## src/rtl/ahb_pkg.sv

```systemverilog
// Shared AHB-Lite encodings and default-slave state type.
package ahb_pkg;

  localparam logic [1:0] HTRANS_IDLE   = 2'b00;
  localparam logic [1:0] HTRANS_BUSY   = 2'b01;
  localparam logic [1:0] HTRANS_NONSEQ = 2'b10;
  localparam logic [1:0] HTRANS_SEQ    = 2'b11;

  localparam logic HRESP_OKAY  = 1'b0;
  localparam logic HRESP_ERROR = 1'b1;

  typedef enum logic [1:0] {
    DS_IDLE,
    DS_ERR1,
    DS_ERR2
  } ds_state_t;

endpackage

```

## src/rtl/ahb_default_slave.sv

```systemverilog
// Default slave: answers unmapped active transfers with a
// two-cycle ERROR response.
module ahb_default_slave
  import ahb_pkg::*;
(
  input  logic clk,
  input  logic rst,
  input  logic hready,
  input  logic xfer_req,
  output logic hreadyout,
  output logic hresp
);

  ds_state_t state;
  ds_state_t state_nxt;

  always_ff @(posedge clk) begin
    if (rst) state <= DS_IDLE;
    else     state <= state_nxt;
  end

  always_comb begin
    state_nxt = state;
    hreadyout = 1'b1;
    hresp     = HRESP_OKAY;
    unique case (state)
      DS_IDLE: begin
        if (hready && xfer_req) state_nxt = DS_ERR1;
      end
      DS_ERR1: begin
        hreadyout = 1'b0;
        hresp     = HRESP_ERROR;
        state_nxt = DS_ERR2;
      end
      DS_ERR2: begin
        hresp = HRESP_ERROR;
        // ERR2 completes the transfer, so a new error can chain here
        if (hready && xfer_req) state_nxt = DS_ERR1;
        else                    state_nxt = DS_IDLE;
      end
      default: state_nxt = DS_IDLE;
    endcase
  end

endmodule

```

## src/rtl/ahb_decoder_mux.sv

```systemverilog
// AHB-Lite address decoder and response mux with a
// built-in default slave for unmapped regions.
module ahb_decoder_mux
  import ahb_pkg::*;
#(
  parameter int ADDR_W     = 16,
  parameter int DATA_W     = 32,
  parameter int N_SLAVES   = 3,
  parameter int SEL_BITS   = 3,
  parameter int FIRST_CODE = 1
) (
  input  logic                       clk,
  input  logic                       rst,
  input  logic [ADDR_W-1:0]          haddr,
  input  logic [1:0]                 htrans,
  output logic [N_SLAVES-1:0]        hsel,
  input  logic [N_SLAVES*DATA_W-1:0] hrdata_s,
  input  logic [N_SLAVES-1:0]        hreadyout_s,
  input  logic [N_SLAVES-1:0]        hresp_s,
  output logic [DATA_W-1:0]          hrdata,
  output logic                       hready,
  output logic                       hresp
);

  if (N_SLAVES < 1 ||
      FIRST_CODE + N_SLAVES > (1 << SEL_BITS)) begin : g_bad_map
    $fatal(1, "ahb_decoder_mux: region map exceeds code space");
  end

  logic [SEL_BITS-1:0] code;
  logic [N_SLAVES-1:0] hsel_dec;
  logic                mapped;
  logic                active;
  logic                xfer_req;
  logic                ds_ready;
  logic                ds_resp;
  logic                unused_addr;

  // Bit N_SLAVES marks the default slave; all-zero means NONE
  logic [N_SLAVES:0]   dp_own;

  assign code        = haddr[ADDR_W-1 -: SEL_BITS];
  assign unused_addr = ^haddr[ADDR_W-SEL_BITS-1:0];

  for (genvar i = 0; i < N_SLAVES; i++) begin : g_dec
    assign hsel_dec[i] = (code == SEL_BITS'(FIRST_CODE + i));
  end

  assign mapped   = |hsel_dec;
  assign active   = (htrans == HTRANS_NONSEQ) ||
                    (htrans == HTRANS_SEQ);
  assign xfer_req = !mapped && active;
  assign hsel     = rst ? '0 : hsel_dec;

  always_ff @(posedge clk) begin
    if (rst)         dp_own <= '0;
    else if (hready) dp_own <= {xfer_req, hsel_dec};
  end

  ahb_default_slave u_def (
    .clk       (clk),
    .rst       (rst),
    .hready    (hready),
    .xfer_req  (xfer_req),
    .hreadyout (ds_ready),
    .hresp     (ds_resp)
  );

  always_comb begin
    hready = 1'b1;
    hresp  = HRESP_OKAY;
    hrdata = '0;
    for (int i = 0; i < N_SLAVES; i++) begin
      if (dp_own[i]) begin
        hready = hreadyout_s[i];
        hresp  = hresp_s[i];
        hrdata = hrdata_s[i*DATA_W +: DATA_W];
      end
    end
    if (dp_own[N_SLAVES]) begin
      hready = ds_ready;
      hresp  = ds_resp;
    end
  end

endmodule

```

## config.mk

```make
export PLATFORM = asap7
export DESIGN_NAME = ahb_decoder_mux
export DESIGN_NICKNAME = d
export VERILOG_FILES = /design/src/rtl/ahb_pkg.sv /design/src/rtl/ahb_default_slave.sv /design/src/rtl/ahb_decoder_mux.sv
export SDC_FILE = /design/constraint.sdc
export NUM_CORES = 1
export LEC_CHECK = 0
export ABC_CLOCK_PERIOD_IN_PS = 895
export BUFFER_PORTS_ARGS = -buffer_cell BUFx2_ASAP7_75t_R
export CORE_ASPECT_RATIO = 0.8
export CORE_MARGIN = 1
export CORE_UTILIZATION = 36
export CORNER = WC
export DETAILED_ROUTE_END_ITERATION = 6
export PLACE_DENSITY = 0.89
export SKIP_CTS_REPAIR_TIMING = 1
export SYNTH_ARGS = -nofsm -noshare
export SYNTH_HDL_FRONTEND = slang
export SYNTH_SLANG_ARGS = --single-unit
```

## constraint.sdc

```tcl
# times in ps, capacitances in fF
create_clock -name clk -period 895 [get_ports clk]
set_clock_uncertainty 10 [all_clocks]
set_input_delay 44.75 -clock clk [delete_from_list [all_inputs] [get_ports clk]]
set_output_delay 44.75 -clock clk [all_outputs]
set_load 0.5 [all_outputs]
```

==> results of run 1 <==
## synthesized netlist by cell type (all sizes together)
| master | n |
|---|---|
| AND3 | 7 |
| AO21 | 4 |
| AO22 | 2 |
| AO221 | 34 |
| AOI21 | 1 |
| BUF | 13 |
| DFFHQN | 6 |
| INV | 7 |
| NOR2 | 5 |
| OA21 | 34 |
| OA211 | 4 |
| OAI21 | 2 |
| OR2 | 1 |
| OR3 | 1 |
| XOR2 | 1 |
## worst max path at each step
stage / from / endpoint / slack [ps] / depth (start not counted)
floorplan: dp_own[1] / hrdata[10] / 549 / 5
global placement: dp_own[1] / hrdata[11] / 340 / 6
detailed placement: dp_own[1] / hrdata[11] / 341 / 6
CTS: dp_own[1] / hrdata[4] / 282 / 6
global route: dp_own[1] / hrdata[4] / 262 / 6
finish: dp_own[1] / hrdata[4] / 279 / 6
## power by group through the flow
stage	Combinational, mW	Sequential, mW	Clock [mW]
after global placement	0.0175	0.00746	0
after global routing	0.0185	0.00733	0.00620
final	0.0177	0.00728	0.00581
after CTS	0.0178	0.00728	0.00591
after detailed placement	0.0177	0.00746	0
after floorplan	0.00849	0.00708	0
## critical path, cell delays in order, from the launching register on
cell	delay, ps
DFFHQNx1	97
INVx2	92
NOR2x1	108
BUFx2	89
AO221x1	58
OA21x2	29
BUFx2	30
## sequential cells by signal, indices dropped and copies added, names as in the netlist
name	cells
u_def.state	2
dp_own	4
## cells by family (layout without fill, tap and decap cells)
group	count (synthesis)	count (layout)	synth area share, %
AOI/OAI and AO/OA	81	81	68.8
buffers and inverters	20	156	9.42
and+or+nand+nor	14	14	8.51
DFF	6	6	12.2
xor gates and xnor gates	1	1	1.11
## area by class of cell
type,count,area [µm²],area share (%)
flip-flops and latches,6,1.76,6.94
repair buffers,145,10.6,41.6
clock buffers,4,0.292,1.15
multi-input cells,96,11.3,44.4
well taps,40,1.17,4.59
inverters,7,0.335,1.32
## metal layers
layer / vias up / GRT usage [%] / part of all wire [%] / wire (µm)
M2: 981 / 19.1 / 28 / 158
M5: 0 / 6.73 / 13 / 72
M6: 0 / 0 / 0 / 0
M1: 780 / - / - / -
M4: 87 / 4.53 / 21 / 121
M3: 236 / 15.5 / 38 / 217
M7: - / 0 / 0 / 0
==> summary.md, run 1 <==
| Metric | Value |
|---|---|
| Status | `complete, no violations` |
| Starting Density | `38.0%` |
| WHS | `31.3 ps` |
| End of the worst register-to-register path | `dp_own[2]` |
| Initial DRT Pass Iterations | `4` |
| Pre-CTS WS | `341 ps` |
| CTS H-Tree Depth | `1` |
| Commonest non-fill, non-tap cell in the layout | `BUFx2` |
| Seq/Total Area, Yosys | `12.2%` |
| Peak Freq | `1620 MHz` |
| Worst Slack Setup Final | `279 ps` |
| Slew headroom | `37.2%` |
| Hold Crit Start | `htrans[1]` |
| CP Data Arrival Time | `561 ps` |
| Synth area leader | `AO221x1` |
| Via density | `6.99` |
| MaxCap Viol Count | `0` |
| Sink Count | `6` |
| Worst hold path type | `in2reg` |
| Seq pwr share | `23.6%` |
| Skew-Pair Late Insertion Delay | `54 ps` |
| Worst r2r src | `dp_own[2]` |
| Post-synth design cell area | `14.4 µm²` |
| Hpwl dp | `471 µm` |
| Largest net degree at the start of global routing | `38` |
| Final non-filler cell total | `298` |
| Number of global-route vias before repair | `1,957` |
| Reg2reg setup slack | `418 ps` |
| Total Power | `0.0308 mW` |
| CP Capture Type | `output pin` |
| Syn Inst Count | `122` |
| P per Cell Area | `1210 nW/µm²` |
| YS warnings | `1` |
| Dpl cell area | `25.1 µm²` |
| Max-slew violations | `0` |
| Main area contributors after synthesis | `AO221x1, OA21x2, DFFHQNx1` |
| Cts bufs inserted | `3` |
| Psw | `0.00842 mW` |
| Tmin final | `616 ps` |
| Most frequent cells in the layout | `BUFx2, AO221x1, OA21x2, AND3x1` |
| Worst-margin pin slew | `201 ps` |
| Critical Path RT | `840 ps` |
| Syn-to-layout area delta | `76.6%` |
| Syn nets | `244` |
| Avg WL per Cell | `1.91 µm` |
| Register bit total from synthesis | `6` |
| Via count | `2,084` |
| Core ar. | `37.9 µm²` |
| # setup viols final | `0` |
| Hold Fails Final Rpt | `0` |
| Die W | `9.07 µm` |
| Fin area | `25.4 µm²` |
| Clock share of power | `18.9%` |
| # DRC | `0` |
| Ant. Diodes | `0` |
| TritonCTS clock tree | `built` |
| Avg Cell Area, Syn | `0.118 µm²` |
| Post-route ant nets | `0` |
| IO buf count | `144` |
| Detailed Route Iter0 Violations | `78` |
| GP Congestion | `0.511` |
| Cell count after placement | `294` |
| Startpoint Class | `register` |
| Yosys top cell area share | `34.4%` |
| Period utilisation layout | `68.8%` |
| Leakage power | `350 nW` |
| Gate power share | `57.5%` |
| Gr ovfl total | `0` |
| Clk root buf | `BUFx2` |
| Die area | `69.4 µm²` |
| Global-route wire length before repair | `826 µm` |
| Clk slew on worst S/H paths | `22 ps` |
| Post-synthesis cell type count | `18` |
| Crit Path Max Fanout | `36` |
| Hold endpoint | `u_def.state[0]` |
| Top Ports | `159` |
| Filler Cell Count | `224` |
| GRT Util Overall | `9.18%` |
| Die height | `7.65 µm` |
| Net count, final | `381` |
| Share of post-route cells with drive strength above 1 | `75.6%` |
| RSZ-0062 raised after global routing | `no` |
| Max Root-Sink Buffers | `2` |
| Row count | `20` |
| Sw frac | `27.3%` |
| Setup TNS | `0 ps` |
| Pint | `0.0220 mW` |
| Critical path class | `reg2out` |
| WL final | `569 µm` |
| R2R depth | `4` |
| IR drop worst, VDD | `0.414 mV` |
| Final core occ | `67.0%` |
| Hold Crit Depth | `3` |
(Power assumes the default switching activity.)
==> run 2, diff against run 1 <==
ABC_AREA = 1   (was default)
ABC_CLOCK_PERIOD_IN_PS = 640   (was 895)
PLACE_DENSITY = 0.81   (was 0.89)
clock period = 640 ps   (was 895 ps; I/O delays follow)
==> run 2 against run 1 <==
  * Via count is 10% higher
  * Synthesized area rose by 29%
  * Combinational power up 41%
  * Global-route usage increased by 0.092 points
  * Clock power grew 41%
  * Critical path type unchanged
  * Largest power group unchanged
==> summary.md, run 2 <==
| Metric | Value |
|---|---|
| GP Congestion | `0.517 (+1.2%)` |
| YS warnings | `1 (unchanged)` |
| Die area | `84.5 µm² (+22%)` |
| Worst Slack Setup Final | `144 ps (-134 ps)` |
| RSZ-0062 raised after global routing | `no` |
| CP max stage delay | `135 ps (+27 ps)` |
| Pint | `0.0299 mW (+36%)` |
| Critical path class | `reg2out` |
| Gate power share | `57.9% (+0.4 points)` |
| IR drop worst, VDD | `0.641 mV (+55%)` |
| MaxCap Viol Count | `0 (unchanged)` |
| Setup TNS | `0 ps (unchanged)` |
| Row count | `23 (+15%)` |
| Via count | `2,298 (+10%)` |
| Sink Count | `6 (unchanged)` |
| Worst-margin pin slew | `204 ps (+3.24 ps)` |
| Die height | `8.42 µm (+10%)` |
| Hold Fails Final Rpt | `0 (unchanged)` |
| Fin area | `29.3 µm² (+15%)` |
| Initial DRT Pass Iterations | `3 (-1)` |
| Largest regs | `dp_own (4), u_def.state (2)` |
| WL final | `672 µm (+18%)` |
| Dpl cell area | `29.0 µm² (+16%)` |
| Clk slew on worst S/H paths | `19 ps (-4 ps)` |
| GRT Util Overall | `9.27% (+0.092 points)` |
| Leakage power | `423 nW (+21%)` |
| Startpoint Class | `register` |
| Register name with the most flops | `dp_own` |
| Syn nets | `294 (+20%)` |
| Crit Path Max Fanout | `20 (-44%)` |
| Post-synthesis cell type count | `20 (+2)` |
| Sw frac | `29.9% (+2.6 points)` |
| CTS H-Tree Depth | `1 (unchanged)` |
| Skew-Pair Late Insertion Delay | `54 ps (about the same)` |
| Syn Inst Count | `172 (+41%)` |
| Status | `complete, no violations` |
| Commonest non-fill, non-tap cell in the layout | `BUFx2` |
| Yosys top cell area share | `25.1% (-9.3 points)` |
| Post-synth top cells | `AND3x1, AO21x1, OA22x2` |
| Filler Cell Count | `298 (+33%)` |
| Synth area leader | `OA22x2` |
| Psw | `0.0129 mW (+53%)` |
| Avg WL per Cell | `1.92 µm (+0.56%)` |
| # setup viols final | `0 (unchanged)` |
| Most frequent cells in the layout | `BUFx2, AND3x1, AO21x1, OA22x2, INVx1` |
| CP Buf/Inv Count | `4 (+1)` |
| Crit path max-delay family | `buffers and inverters` |
| Net count, final | `427 (+12%)` |
| Largest net degree at the start of global routing | `36 (-5.3%)` |
| Period utilisation layout | `77.4%` |
| Core ar. | `49.6 µm² (+31%)` |
| CP Capture Type | `output pin` |
| Ant. Diodes | `0 (unchanged)` |
| Count leader, synth | `AND3x1` |
| Avg Cell Area, Syn | `0.108 µm² (-8.4%)` |
| Ys async rst share | `0% (unchanged)` |
| Starting Density | `37.4% (-0.53 points)` |
| Critical Path RT | `598 ps (-242 ps)` |
| Pre-CTS WS | `205 ps (-136 ps)` |
| Seq pwr share | `23.1% (-0.5 points)` |
| Post-route ant nets | `0 (unchanged)` |
| Gr ovfl total | `0 (unchanged)` |
| Slew headroom | `36.2% (-1.0 points)` |
| Share of post-route cells with drive strength above 1 | `64.8% (-11 points)` |
| TritonCTS clock tree | `built` |
| Peak Freq | `2020 MHz` |
| CP Data Arrival Time | `454 ps (-108 ps)` |
| Tmin final | `496 ps` |
| Crit-path cells | `BUFx2, OAI21x1, INVx1, OAI21x1, NAND2x1, INVx1, BUFx2` |
| Slowest library cell on the worst path | `DFFHQNx2` |
| Seq/Total Area, Yosys | `9.42% (-2.7 points)` |
| Top Ports | `159 (unchanged)` |
| Syn-to-layout area delta | `57.9%` |
| Worst hold path type | `in2reg` |
| IO buf count | `144 (unchanged)` |
| P per Cell Area | `1470 nW/µm² (+22%)` |
| Hpwl dp | `535 µm (+14%)` |
| Main synth FF type | `DFFHQNx1` |
| Largest register FFs | `4 (unchanged)` |
| Register bit total from synthesis | `6 (unchanged)` |
| Max Root-Sink Buffers | `2 (unchanged)` |
| Detailed Route Iter0 Violations | `74 (-5.1%)` |
| Post-synth design cell area | `18.6 µm² (+29%)` |
| Die W | `10.0 µm (+11%)` |
| Global-route wire length before repair | `1.01 mm (+22%)` |
| # DRC | `0 (unchanged)` |
| Cts bufs inserted | `3 (unchanged)` |
| Via density | `6.57 (-6.1%)` |
| FF/Latch Area | `1.78 µm² (+0.83%)` |
| Clock share of power | `18.9% (about the same)` |
| Main area contributors after synthesis | `OA22x2, AND3x1, AO21x1` |
| Multi-input logic area | `14.5 µm² (+28%)` |
| Clk root buf | `BUFx2` |
| Number of global-route vias before repair | `2,183 (+12%)` |
| Max-slew violations | `0 (unchanged)` |
==> run 2: changes by cell type after synthesis, sizes merged, moves of 5 or more <==
cell / previous run / this run
INV: 7 / 14
OA22: 0 / 32
OA21: 34 / 2
BUF: 13 / 18
AND3: 7 / 37
AO221: 34 / 0
AO21: 4 / 35
==> run 2: final cells by class <==
| type | instances | area share, % |
|---|---|---|
| Multi-Input combinational cell | 134 | 49.4 |
| Timing Repair Buffer | 146 | 36.3 |
| Sequential cell | 6 | 6.06 |
| Tap cell | 46 | 4.57 |
| Inverter | 14 | 2.73 |
| Clock buffer | 4 | 0.994 |
==> run 2: final timing paths <==
| check | startpoint | depth (start not counted) | slack [ps] | to |
|---|---|---|---|---|
| max | dp_own[2] | 7 | 144 | hready |
| min | rst | 2 | 3 | dp_own[0] |
| max reg2reg | dp_own[2] | 4 | 213 | u_def.state[0] |
| min reg2reg | u_def.state[1] | 1 | 88 | u_def.state[1] |
==> run 2: kinds of logic after synthesis <==
kind of cell	Yosys count	share of synthesized area, %
buf+inv	32	12.6
flops	6	9.42
compound gates	80	49.6
simple gates	54	28.3
==> run 2: routing by layer <==
metal	wire length [µm]	global-route usage (%)
M2	221	21.1
M3	259	15.8
M4	124	3.79
M5	66	5.07
M6	0	0
M7	0	0
==> run 2: per-stage QoR <==
| step | utilization, % | total power [mW] | hold slack, ps | instances |
|---|---|---|---|---|
| 6_report | 59.1 | 0.0432 | 2.68 | 350 |
| 5_1_grt | 59.1 | 0.0450 | 0.799 | 350 |
| 4_1_cts | 59.1 | 0.0434 | 1.68 | 350 |
| 3_5_place_dp | 58.5 | 0.0353 | 60.6 | 346 |
| 3_3_place_gp | 58.5 | 0.0350 | 60.0 | 346 |
| 2_1_floorplan | - | 0.0223 | 54.2 | 172 |
==> run 2: power by group through the flow <==
| stage | logic, mW | registers, mW | clock network (mW) |
|---|---|---|---|
| final | 0.0250 | 0.0100 | 0.00818 |
| after global routing | 0.0262 | 0.0100 | 0.00877 |
| after CTS | 0.0251 | 0.00999 | 0.00832 |
| after detailed placement | 0.0250 | 0.0103 | 0 |
| after global placement | 0.0248 | 0.0102 | 0 |
| after floorplan | 0.0125 | 0.00980 | 0 |
